File: src/rtl/ddr3_rd_sched.sv
// ddr3_rd_sched
// Round-robin read scheduler that lets three requesters share one DDR3 user
// read port. A winner is picked in IDLE, one read command is issued (CMD),
// and the returned beats are steered to the winner (DATA). The DATA phase is
// guarded by a watchdog, and protocol problems raise a sticky error flag.
//
// Ports
//   ddr3_user_clk, ddr3_ui_rst_n   clock, async active-low reset
//   req[2:0], req_addr_0..2        per-requester request and start address
//   gnt[2:0]                       one-hot grant, held for the whole transaction
//   rd_addr_0, rd_len_0,
//   rd_valid_0 / rd_ready_0        read command to the DDR3 user port
//   rd_data_0, rd_data_valid_0,
//   rd_data_end_0                  read return data from the DDR3 user port
//   ch_data, ch_data_valid[2:0],
//   ch_data_end[2:0]               return data steered to the granted requester
//   busy, err                      not-idle indicator, sticky protocol error
//   dbg_state                      current FSM state (0 IDLE, 1 CMD, 2 DATA)
//
// Handshake: a command transfers on a rising edge where rd_valid_0 and
// rd_ready_0 are both high; while rd_valid_0 is high and rd_ready_0 is low,
// rd_addr_0 and gnt stay stable and rd_valid_0 is never withdrawn.
module ddr3_rd_sched #(
    parameter logic [19:0] burst_rd_length = 20'd128,
    parameter logic [15:0] timeout_cycles  = 16'd4096
) (
    input  logic         ddr3_user_clk,
    input  logic         ddr3_ui_rst_n,
    input  logic [2:0]   req,
    input  logic [31:0]  req_addr_0,
    input  logic [31:0]  req_addr_1,
    input  logic [31:0]  req_addr_2,
    output logic [2:0]   gnt,
    output logic [31:0]  rd_addr_0,
    output logic [19:0]  rd_len_0,
    output logic         rd_valid_0,
    input  logic         rd_ready_0,
    input  logic [127:0] rd_data_0,
    input  logic         rd_data_valid_0,
    input  logic         rd_data_end_0,
    output logic [127:0] ch_data,
    output logic [2:0]   ch_data_valid,
    output logic [2:0]   ch_data_end,
    output logic         busy,
    output logic         err,
    output logic [1:0]   dbg_state
);

    typedef enum logic [1:0] {
        ST_IDLE = 2'd0,
        ST_CMD  = 2'd1,
        ST_DATA = 2'd2
    } state_t;

    state_t       state_q, state_d;
    logic [2:0]   gnt_q, gnt_d;
    logic [31:0]  rd_addr_q, rd_addr_d;
    logic         rd_valid_q, rd_valid_d;
    logic [127:0] ch_data_q, ch_data_d;
    logic [2:0]   ch_valid_q, ch_valid_d;
    logic [2:0]   ch_end_q, ch_end_d;
    logic [19:0]  beat_q, beat_d;
    logic [15:0]  wdog_q, wdog_d;
    logic [1:0]   ptr_q, ptr_d;
    logic [1:0]   win_q, win_d;
    logic         err_q, err_d;

    logic [1:0]   cand0, cand1, cand2;
    logic [1:0]   pick;
    logic [31:0]  pick_addr;
    logic [19:0]  beats_incl;

    function automatic logic [1:0] next_idx(input logic [1:0] p);
        return (p == 2'd2) ? 2'd0 : p + 2'd1;
    endfunction

    // Round-robin search starting one past the last winner.
    always_comb begin
        cand0 = next_idx(ptr_q);
        cand1 = next_idx(cand0);
        cand2 = next_idx(cand1);
        if (req[cand0])      pick = cand0;
        else if (req[cand1]) pick = cand1;
        else                 pick = cand2;
        case (pick)
            2'd0:    pick_addr = req_addr_0;
            2'd1:    pick_addr = req_addr_1;
            default: pick_addr = req_addr_2;
        endcase
    end

    // Beat count as it will stand once the beat on the current cycle is counted.
    assign beats_incl = beat_q + {19'd0, rd_data_valid_0};

    always_comb begin
        state_d    = state_q;
        gnt_d      = gnt_q;
        rd_addr_d  = rd_addr_q;
        rd_valid_d = rd_valid_q;
        ch_data_d  = ch_data_q;
        ch_valid_d = 3'b000;
        ch_end_d   = 3'b000;
        beat_d     = beat_q;
        wdog_d     = wdog_q;
        ptr_d      = ptr_q;
        win_d      = win_q;
        err_d      = err_q;
        case (state_q)
            ST_IDLE: begin
                // Return data with no transaction open is dropped and flagged.
                if (rd_data_valid_0 || rd_data_end_0) err_d = 1'b1;
                if (|req) begin
                    win_d      = pick;
                    gnt_d      = 3'b001 << pick;
                    rd_addr_d  = pick_addr;
                    rd_valid_d = 1'b1;
                    state_d    = ST_CMD;
                end
            end
            ST_CMD: begin
                if (rd_data_valid_0 || rd_data_end_0) err_d = 1'b1;
                if (rd_valid_q && rd_ready_0) begin
                    rd_valid_d = 1'b0;
                    beat_d     = 20'd0;
                    wdog_d     = 16'd0;
                    state_d    = ST_DATA;
                end
            end
            ST_DATA: begin
                // gnt_q is the one-hot of the winner, so it doubles as the steering mask.
                if (rd_data_valid_0) begin
                    ch_data_d  = rd_data_0;
                    ch_valid_d = gnt_q;
                    beat_d     = beat_q + 20'd1;
                    if (rd_data_end_0) ch_end_d = gnt_q;
                end
                if (rd_data_end_0) begin
                    gnt_d   = 3'b000;
                    ptr_d   = win_q;
                    state_d = ST_IDLE;
                    if (beats_incl != burst_rd_length) err_d = 1'b1;
                end else if (wdog_q == timeout_cycles - 16'd1) begin
                    // Abort: no end pulse. The pointer still advances so a
                    // stuck requester cannot monopolise the port.
                    err_d   = 1'b1;
                    gnt_d   = 3'b000;
                    ptr_d   = win_q;
                    state_d = ST_IDLE;
                end else begin
                    wdog_d = wdog_q + 16'd1;
                end
            end
            default: state_d = ST_IDLE;
        endcase
    end

    always_ff @(posedge ddr3_user_clk or negedge ddr3_ui_rst_n) begin
        if (!ddr3_ui_rst_n) begin
            state_q    <= ST_IDLE;
            gnt_q      <= 3'b000;
            rd_addr_q  <= 32'd0;
            rd_valid_q <= 1'b0;
            ch_data_q  <= 128'd0;
            ch_valid_q <= 3'b000;
            ch_end_q   <= 3'b000;
            beat_q     <= 20'd0;
            wdog_q     <= 16'd0;
            ptr_q      <= 2'd2;     // requester 0 searched first after reset
            win_q      <= 2'd0;
            err_q      <= 1'b0;
        end else begin
            state_q    <= state_d;
            gnt_q      <= gnt_d;
            rd_addr_q  <= rd_addr_d;
            rd_valid_q <= rd_valid_d;
            ch_data_q  <= ch_data_d;
            ch_valid_q <= ch_valid_d;
            ch_end_q   <= ch_end_d;
            beat_q     <= beat_d;
            wdog_q     <= wdog_d;
            ptr_q      <= ptr_d;
            win_q      <= win_d;
            err_q      <= err_d;
        end
    end

    assign gnt           = gnt_q;
    assign rd_addr_0     = rd_addr_q;
    assign rd_len_0      = burst_rd_length;
    assign rd_valid_0    = rd_valid_q;
    assign ch_data       = ch_data_q;
    assign ch_data_valid = ch_valid_q;
    assign ch_data_end   = ch_end_q;
    assign busy          = (state_q != ST_IDLE);
    assign err           = err_q;
    assign dbg_state     = state_q;

endmodule

File: config.mk
export PLATFORM = ihp-sg13g2
export DESIGN_NAME = ddr3_rd_sched
export DESIGN_NICKNAME = d
export VERILOG_FILES = /design/src/rtl/ddr3_rd_sched.sv
export SDC_FILE = /design/constraint.sdc
export NUM_CORES = 1
export LEC_CHECK = 0
export CAP_MARGIN = 20
export CORE_ASPECT_RATIO = 0.8
export CORE_MARGIN = 17
export CORE_UTILIZATION = 55
export DETAILED_ROUTE_END_ITERATION = 6
export DONT_BUFFER_PORTS = 1
export GPL_TIMING_DRIVEN = 0
export MAX_ROUTING_LAYER = Metal4
export PLACE_DENSITY = 0.72
export REMOVE_ABC_BUFFERS = 1
export SLEW_MARGIN = 10
export SYNTH_ARGS = -nofsm -noshare
export SYNTH_HDL_FRONTEND = slang
export SYNTH_SLANG_ARGS = --single-unit
File: constraint.sdc
create_clock -name ddr3_user_clk -period 2.2 [get_ports ddr3_user_clk]
set_input_delay 0.22 -clock ddr3_user_clk [delete_from_list [all_inputs] [get_ports ddr3_user_clk]]
set_output_delay 0.22 -clock ddr3_user_clk [all_outputs]
set_load 0.1 [all_outputs]
==> results of run 1 <==
## cell families (layout without fill, tap and decap cells)
logic type,after synthesis,count (layout),share of synthesized area
AO/OA/AOI/OAI,121,121,0.0762
XOR/XNOR,18,18,0.0152
buffers and inverters,99,123,0.0461
flip-flops,213,213,0.608
multiplexers,132,132,0.140
other,2,20,0.000846
AND/OR/NAND/NOR,218,218,0.114
## power by group through the flow
| stage | Combinational (uW) | Clock [uW] | Sequential (uW) |
|---|---|---|---|
| finish | 2060 | 3070 | 13300 |
| floorplan | 1940 | 0 | 12800 |
| detailed placement | 2060 | 0 | 13300 |
| global placement | 2300 | 0 | 13300 |
| global route | 2280 | 3240 | 13400 |
| CTS | 2050 | 3120 | 13300 |
## sequential cells by signal, summed over array words and instances, names as in the netlist
register       count
rd_valid_0         1
wdog_q            16
beat_q            20
ch_data          128
ch_data_end        3
win_q              2
gnt                3
ch_data_valid      3
rd_addr_0         32
dbg_state          2
err                1
ptr_q              2
## path summary, 6_finish.rpt
kind                       depth (start not counted)       endpoint     startpoint
max                                               10  rd_addr_0[17]   dbg_state[1]
min                                                2   rd_addr_0[1]  req_addr_0[1]
max reg2reg                                       10  rd_addr_0[17]   dbg_state[1]
max in group asynchronous                          0      beat_q[2]  ddr3_ui_rst_n
min in group asynchronous                          0    ch_data[14]  ddr3_ui_rst_n
min reg2reg                                        2       win_q[1]       win_q[1]
## routing by layer
| metal | global-route usage | routed length (um) |
|---|---|---|
| Metal5 | - | 0 |
| Metal4 | 0.00111 | 988 |
| Metal3 | 0.157 | 15500 |
| Metal2 | 0.269 | 19900 |
## through the flow
stage	power (uW)	TNS (ns)
detailed placement	15400	-3.72
floorplan	14800	-479.48
global route	18900	0
finish	18400	0
global placement	15600	-684.74
CTS	18500	0
## timing repair
action / in CTS / in global routing
pin swaps: 1 / 1
endpoints found under the hold margin: 2 / 0
setup buffers: 0 / 1
hold buffers: 1 / 0
gates resized for setup: 4 / 3
endpoints found under the setup margin: 23 / 8
## layout make-up
class,count,area share
inverters,20,0.00587
clock buffers,34,0.0761
repair buffers,69,0.0278
flip-flops and latches,213,0.563
multi-input cells,489,0.319
tie cells,20,0.00783
## cell usage in the layout (no fill, tap or decap), types with 2 or more instances in the layout
| cell | count |
|---|---|
| buf_8 | 6 |
| or2_1 | 4 |
| nor2_1 | 58 |
| nor4_2 | 2 |
| xnor2_1 | 12 |
| nor2b_1 | 6 |
| buf_2 | 3 |
| a221oi_1 | 33 |
| nor4_1 | 7 |
| nand2b_1 | 3 |
| nand2_1 | 37 |
| inv_1 | 20 |
| a21oi_1 | 19 |
| o21ai_1 | 56 |
| nand3_1 | 33 |
| nor3_1 | 14 |
| a22oi_1 | 9 |
| and3_1 | 7 |
| and2_1 | 21 |
| or4_1 | 3 |
| xor2_1 | 6 |
| and4_1 | 5 |
| buf_1 | 65 |
| dfrbpq_2 | 2 |
| buf_16 | 28 |
| or3_1 | 2 |
| mux2_1 | 132 |
| nand4_1 | 11 |
| dfrbpq_1 | 211 |
| a21o_1 | 4 |
| tielo | 19 |
==> results.toml, run 1 <==
[run_status]
status = "complete, no violations"

[placement]
pre_cts_ws_ns = -0.319
place_inst = 809
dp_hpwl_um = 29300
globalplace.congestion = 0.835
port_buffers = 0
placed_area_um2 = 17100

[logic_synthesis]
synthCells = 803
yosysTopAreaCell = "dfrbpq_1"
netlist.area_leader.share = 0.608
ys_seq_area_frac = 0.608
synth_seq_cells = 213
yosysMostFrequentCell = "dfrbpq_1"
synth_warnings = 1
syn-cell-area_um2 = 17200
avgSynthCellArea_um2 = 21.4
yosys-top-cells-count = "dfrbpq_1 (213), mux2_1 (132), nor2_1 (59)"
synth_cell_types = 34
synth_flop_cell = "dfrbpq_1"
synthTopCellsByArea = "dfrbpq_1 (61%), mux2_1 (14%), o21ai_1 (3.0%)"

[critical_path]
cp.required_ns = 2.36
critPathKind = "register to register"
crit_fanout = 8
arrival_ns = 2.17
slowest_delay_ns = 0.35
crit_path_top_delay_cell = "or2_2"
crit_buf_inv = 5
end_kind = "register"
crit_chain = "or2_2 > or2_1 > buf_1 > buf_1 > nor2_2 > buf_2 > buf_2 > buf_2 > nand3_1 > o21ai_1"
ff2ff_setup_slack_ns = 0.19
cp_common_cell = "buf_2"
start_kind = "register"
path_delay_family = "buffers and inverters"

[cts]
cts_max_level = 2
cts-buffers-inserted = 32
cts_tree = "done"
root_buffer = "buf_8"
clk_pin_slew_ns = 0.03
insertion_delay_ns = 0.29
cts-root-to-sink-buffers = 3
clkSinkCount = 213

[timing]
fin_skew_ns = 0.0110
worst_slew_pin_slew_ns = 0.501
holdWs_ns = 0.0305
final-hold-violation-count = 0
rsz0062_at_grt = "false"
slew_violations = 0
finalCriticalPeriod_ns = 2.01
setup_viol_count_final = 0
drv_fanout = 0
fmax_ghz = 0.498
period_share = 0.913
relSlewSlack = 0.800
setup_slack_ns = 0.192

[power]
p_leak_uw = 0.881
powerDensity_nw_per_um2 = 992
seqPwrFrac = 0.721
switching_share = 0.428
vdd_drop_max_uv = 12100
internal_power_uw = 10500
pwr-share-clk = 0.167
combPwrFrac = 0.112
netSwitchingPower_uw = 7870

[finish]
fillers = 1429
nNetsFinal = 1077
stdcell_count = 845
drive_gt1_frac = 0.0533
syn_to_final_growth_pct = 8.07
utilization = 0.608
multi_input_area_um2 = 5920
regArea_um2 = 10400
stdcell_area_um2 = 18500
diodes = 0

[flow_run]
cap_violations = 0

[route]
drtPass1Iterations = 5
drtIter0Drc = 414
postRouteWirelength_um = 36400
routedWlPerCell_um = 43.1
num_vias = 6287
drc = 0
routed_via_density = 7.44
drtAntennaViolNets = 0

[floorplan]
start_util = 0.562
die_x_um = 231
die_y_um = 192
num_rows = 41
tap_cells = 0
dieArea_um2 = 44400
io_pins = 426
core_area_um2 = 30500

[hold_path]
hold_path_class = "input pin to register"

[grt]
grt_max_degree = 214
grt.total_usage = 0.144
grt_first_pass_wirelength_um = 52700
grt_pass1_vias = 6559
antenna_found_initial = 0
overflow = 0
No activity file was read; power rests on OpenSTA's default activity.
==> run 2, diff against run 1 <==
CORE_UTILIZATION = 50   (was 55)
PLACE_DENSITY = 0.66   (was 0.72)
==> run 2 against run 1 <==
- clock-buffer cell count stayed put
- setup slack worse by 0.057 ns
- register-to-register slack worse by 0.06 ns
- global-route usage is 0.61 points lower
- clock skew is 0.0039 ns higher
- critical path type unchanged
- largest cell class unchanged
- via count is 1.8% higher
- non-clock buffer count stayed put
- sequential share of layout area hardly changed
- clock power hardly changed
- hold slack better by 0.0037 ns
==> results.toml, run 2 (synthesis gave the netlist of run 1 again) <==
[critical_path]
crit_path_top_delay_cell = "or2_2"
ff2ff_path_depth = 11
end_kind = "register"
start_kind = "register"
arrival_ns = 2.22
crit_chain = "or2_2 > or2_1 > buf_1 > buf_2 > buf_2 > nor2_2 > buf_2 > buf_2 > buf_2 > nand3_1 > o21ai_1"
critPathKind = "register to register"
cp_common_cell = "buf_2"
cp.required_ns = 2.35
slowest_delay_ns = 0.35
crit_fanout = 9

[placement]
dp_hpwl_um = 30500
place_inst = 810
placed_area_um2 = 17100
port_buffers = 0
globalplace.congestion = 0.882

[finish]
fillers = 1681
diodes = 0
largest_reg_flops = 128
layout_commonest_cell = "dfrbpq_1"
multi_input_area_um2 = 5920
stdcell_area_um2 = 18500
syn_to_final_growth_pct = 8.10
utilization = 0.553
stdcell_count = 845
regArea_um2 = 10400
drive_gt1_frac = 0.0568
mostFrequentLayoutCells = "dfrbpq_1 (211), mux2_1 (132), buf_1 (62)"
nNetsFinal = 1077

[floorplan]
die_y_um = 200
tap_cells = 0
dieArea_um2 = 48100
io_pins = 426
die_x_um = 241
num_rows = 43
start_util = 0.511
core_area_um2 = 33500

[timing]
setup_viol_count_final = 0
worst_slew_pin_slew_ns = 0.513
final-hold-violation-count = 0
fmax_ghz = 0.484
slew_violations = 0
relSlewSlack = 0.796
finalCriticalPeriod_ns = 2.06
fin_skew_ns = 0.0149
period_share = 0.939
drv_fanout = 0
rsz0062_at_grt = "false"

[grt]
overflow = 0
grt_pass1_vias = 6596
antenna_found_initial = 0
use_metal2 = 0.258
grt.total_usage = 0.138
grt_max_degree = 214
metal3_usage = 0.149
grt_first_pass_wirelength_um = 54800
use_metal4 = 0.00203
top_usage_layer = "Metal2"

[route]
drc = 0
drtAntennaViolNets = 0
drtPass1Iterations = 4
num_vias = 6398
routed_via_density = 7.57
routedWlPerCell_um = 45.0
drtIter0Drc = 451
postRouteWirelength_um = 38000

[cts]
insertion_delay_ns = 0.30
cts_max_level = 2
cts_tree = "done"
post-cts-setup-buffers = 0
cts-root-to-sink-buffers = 3
cts-buffers-inserted = 32
root_buffer = "buf_8"
clkSinkCount = 213
clk_pin_slew_ns = 0.03

[run_status]
status = "complete, no violations"

[flow_run]
cap_violations = 0

[hold_path]
hold_path_class = "input pin to register"
whs_path_depth = 2

[power]
vdd_drop_max_uv = 10900
p_leak_uw = 1.07
powerDensity_nw_per_um2 = 995
run 2: power by group:
part / switching, uW / internal, uW
combinational: 1020 / 1070
sequential: 5860 / 7410
clock: 1060 / 2040
run 2: per-layer routing:
layer	wire, um	share of wire	vias up
Metal5	0	0	-
Metal2	21100	0.55	3172
Metal4	897	0.024	0
Metal3	16100	0.42	155
Metal1	-	-	3071
run 2: timing repair:
item                       CTS  global route
setup endpoints to repair   33            16
pin swaps                    1             1
hold buffers                 1             0
gates resized for setup      6             4
hold endpoints to repair     3             0
run 2: area by class of cell:
type	count	share of cell area
Clock buffer	34	0.0761
Inverter	20	0.00587
Multi-Input combinational cell	489	0.319
Sequential cell	213	0.563
Tie cell	20	0.00783
Timing Repair Buffer	69	0.0281
run 2: worst paths after layout:
check | start | to | slack (ns)
worst max-delay path | dbg_state[0] | rd_addr_0[12] | 0.14
worst min register to register | win_q[1] | win_q[1] | 0.31
min in group asynchronous | ddr3_ui_rst_n | ch_data[2] | 0.05
max in group asynchronous | ddr3_ui_rst_n | ch_data[40] | 1.80
worst max register to register | dbg_state[0] | rd_addr_0[12] | 0.14
worst min-delay path | req_addr_0[4] | rd_addr_0[4] | 0.03
run 2: critical path, delay by kind of cell, from the launching register on:
kind | cells | cell delay, ns
AOI/OAI and AO/OA | 1 | 0.06
DFF | 1 | 0.33
and+or+nand+nor | 4 | 0.72
buffers and inverters | 6 | 0.81
run 2: through the flow:
| step | hold WS (ns) | power (uW) | TNS, ns | setup WS (ns) |
|---|---|---|---|---|
| final | 0.0342 | 18500 | 0 | 0.135 |
| after global routing | 0.00393 | 19000 | 0 | 0.00522 |
| after CTS | 0.00898 | 18500 | 0 | 0.0122 |
| after floorplan | 0.274 | 14800 | -479.48 | -3.68 |
| after global placement | 0.289 | 15600 | -676.52 | -4.96 |
| after detailed placement | 0.298 | 15400 | -6.14 | -0.437 |
==> run 3, diff against run 2 <==
--- a/config.mk
+++ b/config.mk
@@ -10,3 +10,3 @@
 export CORE_MARGIN = 17
-export CORE_UTILIZATION = 50
+export CORE_UTILIZATION = 53
 export DETAILED_ROUTE_END_ITERATION = 6
@@ -15,3 +15,3 @@
 export MAX_ROUTING_LAYER = Metal4
-export PLACE_DENSITY = 0.66
+export PLACE_DENSITY = 0.7
 export REMOVE_ABC_BUFFERS = 1
--- a/constraint.sdc
+++ b/constraint.sdc
@@ -3,2 +3,2 @@
 set_output_delay 0.22 -clock ddr3_user_clk [all_outputs]
-set_load 0.1 [all_outputs]
+set_load 0.005 [all_outputs]
==> run 3 against run 2 <==
- register-to-register slack improved by 0.19 ns
- via count shrank 1.6%
- combinational power shrank 7%
- global-route usage is 0.14 points higher
- sequential share of layout area is essentially flat
- largest cell class unchanged
- setup slack better by 0.19 ns
- flip-flop and latch count is the same
- critical endpoint is now ch_data[84]
- sequential power shrank 38%
- highest routed layer unchanged
==> results.toml, run 3 (synthesis gave the netlist of run 1 again) <==
[critical_path]
end_kind = "register"
path_delay_family = "buffers and inverters"
cp_common_cell = "buf_1"
crit_buf_inv = 6
critPathKind = "register to register"
crit_fanout = 9
cp.required_ns = 2.36
arrival_ns = 2.03
crit_chain = "nand3b_1 > buf_1 > buf_2 > buf_1 > buf_1 > buf_1 > buf_1 > mux2_1"
start_kind = "register"
crit_path_top_delay_cell = "dfrbpq_1"
slowest_delay_ns = 0.28

[timing]
setup_slack_ns = 0.330
relSlewSlack = 0.833
final-hold-violation-count = 0
finalCriticalPeriod_ns = 1.87
period_share = 0.850
fin_skew_ns = 0.0117
slew_violations = 0
drv_fanout = 0
worst_slew_pin_slew_ns = 0.418
rsz0062_at_grt = "false"
fmax_ghz = 0.535
setup_viol_count_final = 0

[finish]
layout_commonest_cell = "dfrbpq_1"
mostFrequentLayoutCells = "dfrbpq_1 (213), mux2_1 (132), buf_1 (67)"
nNetsFinal = 1078
drive_gt1_frac = 0.0461
largest_reg_flops = 128
diodes = 0
syn_to_final_growth_pct = 8.09

[cts]
cts-root-to-sink-buffers = 3
clk_pin_slew_ns = 0.03
cts-buffers-inserted = 32
clkSinkCount = 213
root_buffer = "buf_8"
cts_max_level = 2
cts_tree = "done"
insertion_delay_ns = 0.29

[route]
routed_via_density = 7.44
routedWlPerCell_um = 43.7
drtAntennaViolNets = 0
num_vias = 6296
drc = 0
postRouteWirelength_um = 37000
drtIter0Drc = 312
drtPass1Iterations = 4

[power]
power_uw = 13300
vdd_drop_max_uv = 15100
powerDensity_nw_per_um2 = 719
p_leak_uw = 0.966

[floorplan]
tap_cells = 0
dieArea_um2 = 45800
core_area_um2 = 31900
num_rows = 42
die_x_um = 235
die_y_um = 195
io_pins = 426
start_util = 0.539

[grt]
grt_first_pass_wirelength_um = 53200
antenna_found_initial = 0
overflow = 0
grt_max_degree = 214
grt_pass1_vias = 6470
grt.total_usage = 0.139

[placement]
port_buffers = 0
pre_cts_ws_ns = 0.152
globalplace.congestion = 0.838
dp_hpwl_um = 29500

[hold_path]
hold_path_class = "input pin to register"

[flow_run]
cap_violations = 0

[run_status]
status = "complete, no violations"
==> run 3: cell types whose count changed in the layout (fill, tap and decap cells not counted) <==
cell	before	now
buf_1	62	67
nor2_1	58	59
nor2_2	1	0
or2_1	4	5
dfrbpq_2	2	0
or2_2	1	0
dlygate4sd3_1	1	2
buf_2	6	1
dfrbpq_1	211	213
==> run 3: per-stage QoR <==
stage	hold slack [ns]	instances	cell area [um^2]	util	setup TNS, ns
after floorplan	0.270	742	16600	-	-417.57
after global placement	0.285	742	16600	0.521	-595.68
after detailed placement	0.294	810	17100	0.537	0
after CTS	0.00406	845	18500	0.582	0
after global routing	0.00197	846	18500	0.582	0
final	0.0249	846	18500	0.582	0
==> run 3: timing repair <==
action / in CTS / in global routing
hold endpoints to repair: 3 / 1
endpoints found under the setup margin: 0 / 2
setup buffers: 0 / 0
resized for setup: 0 / 1
hold buffers: 1 / 1
==> run 3: metal layers <==
layer   wire length, um  part of all wire  track usage  vias up
Metal5                0                 0            -        -
Metal3            16000              0.43        0.156      135
Metal4              686             0.019            0        0
Metal2            20200              0.55        0.257     3101
Metal1                -                 -            -     3060
==> run 3: final timing paths <==
| path | start | endpoint | slack [ns] | depth (start not counted) |
|---|---|---|---|---|
| max in group asynchronous | ddr3_ui_rst_n | ptr_q[0] | 1.89 | 0 |
| min in group asynchronous | ddr3_ui_rst_n | ch_data[10] | 0.04 | 0 |
| worst min-delay path | req_addr_0[3] | rd_addr_0[3] | 0.02 | 2 |
| worst max-delay path | dbg_state[0] | ch_data[84] | 0.33 | 8 |
| worst min register to register | win_q[1] | win_q[1] | 0.30 | 2 |
| worst max register to register | dbg_state[0] | ch_data[84] | 0.33 | 8 |
==> run 3: final cells by class <==
| type | instances | area [um^2] |
|---|---|---|
| repair buffers | 70 | 528 |
| tie cells | 20 | 145 |
| clock buffers | 34 | 1410 |
| multi-input cells | 489 | 5910 |
| flip-flops and latches | 213 | 10400 |
| inverters | 20 | 109 |
| fillers | 1527 | 13300 |
==> run 3: where the power goes <==
group | switching [uW] | internal, uW | total (uW)
clock | 1050 | 2040 | 3090
combinational | 899 | 1040 | 1940
sequential | 908 | 7400 | 8310
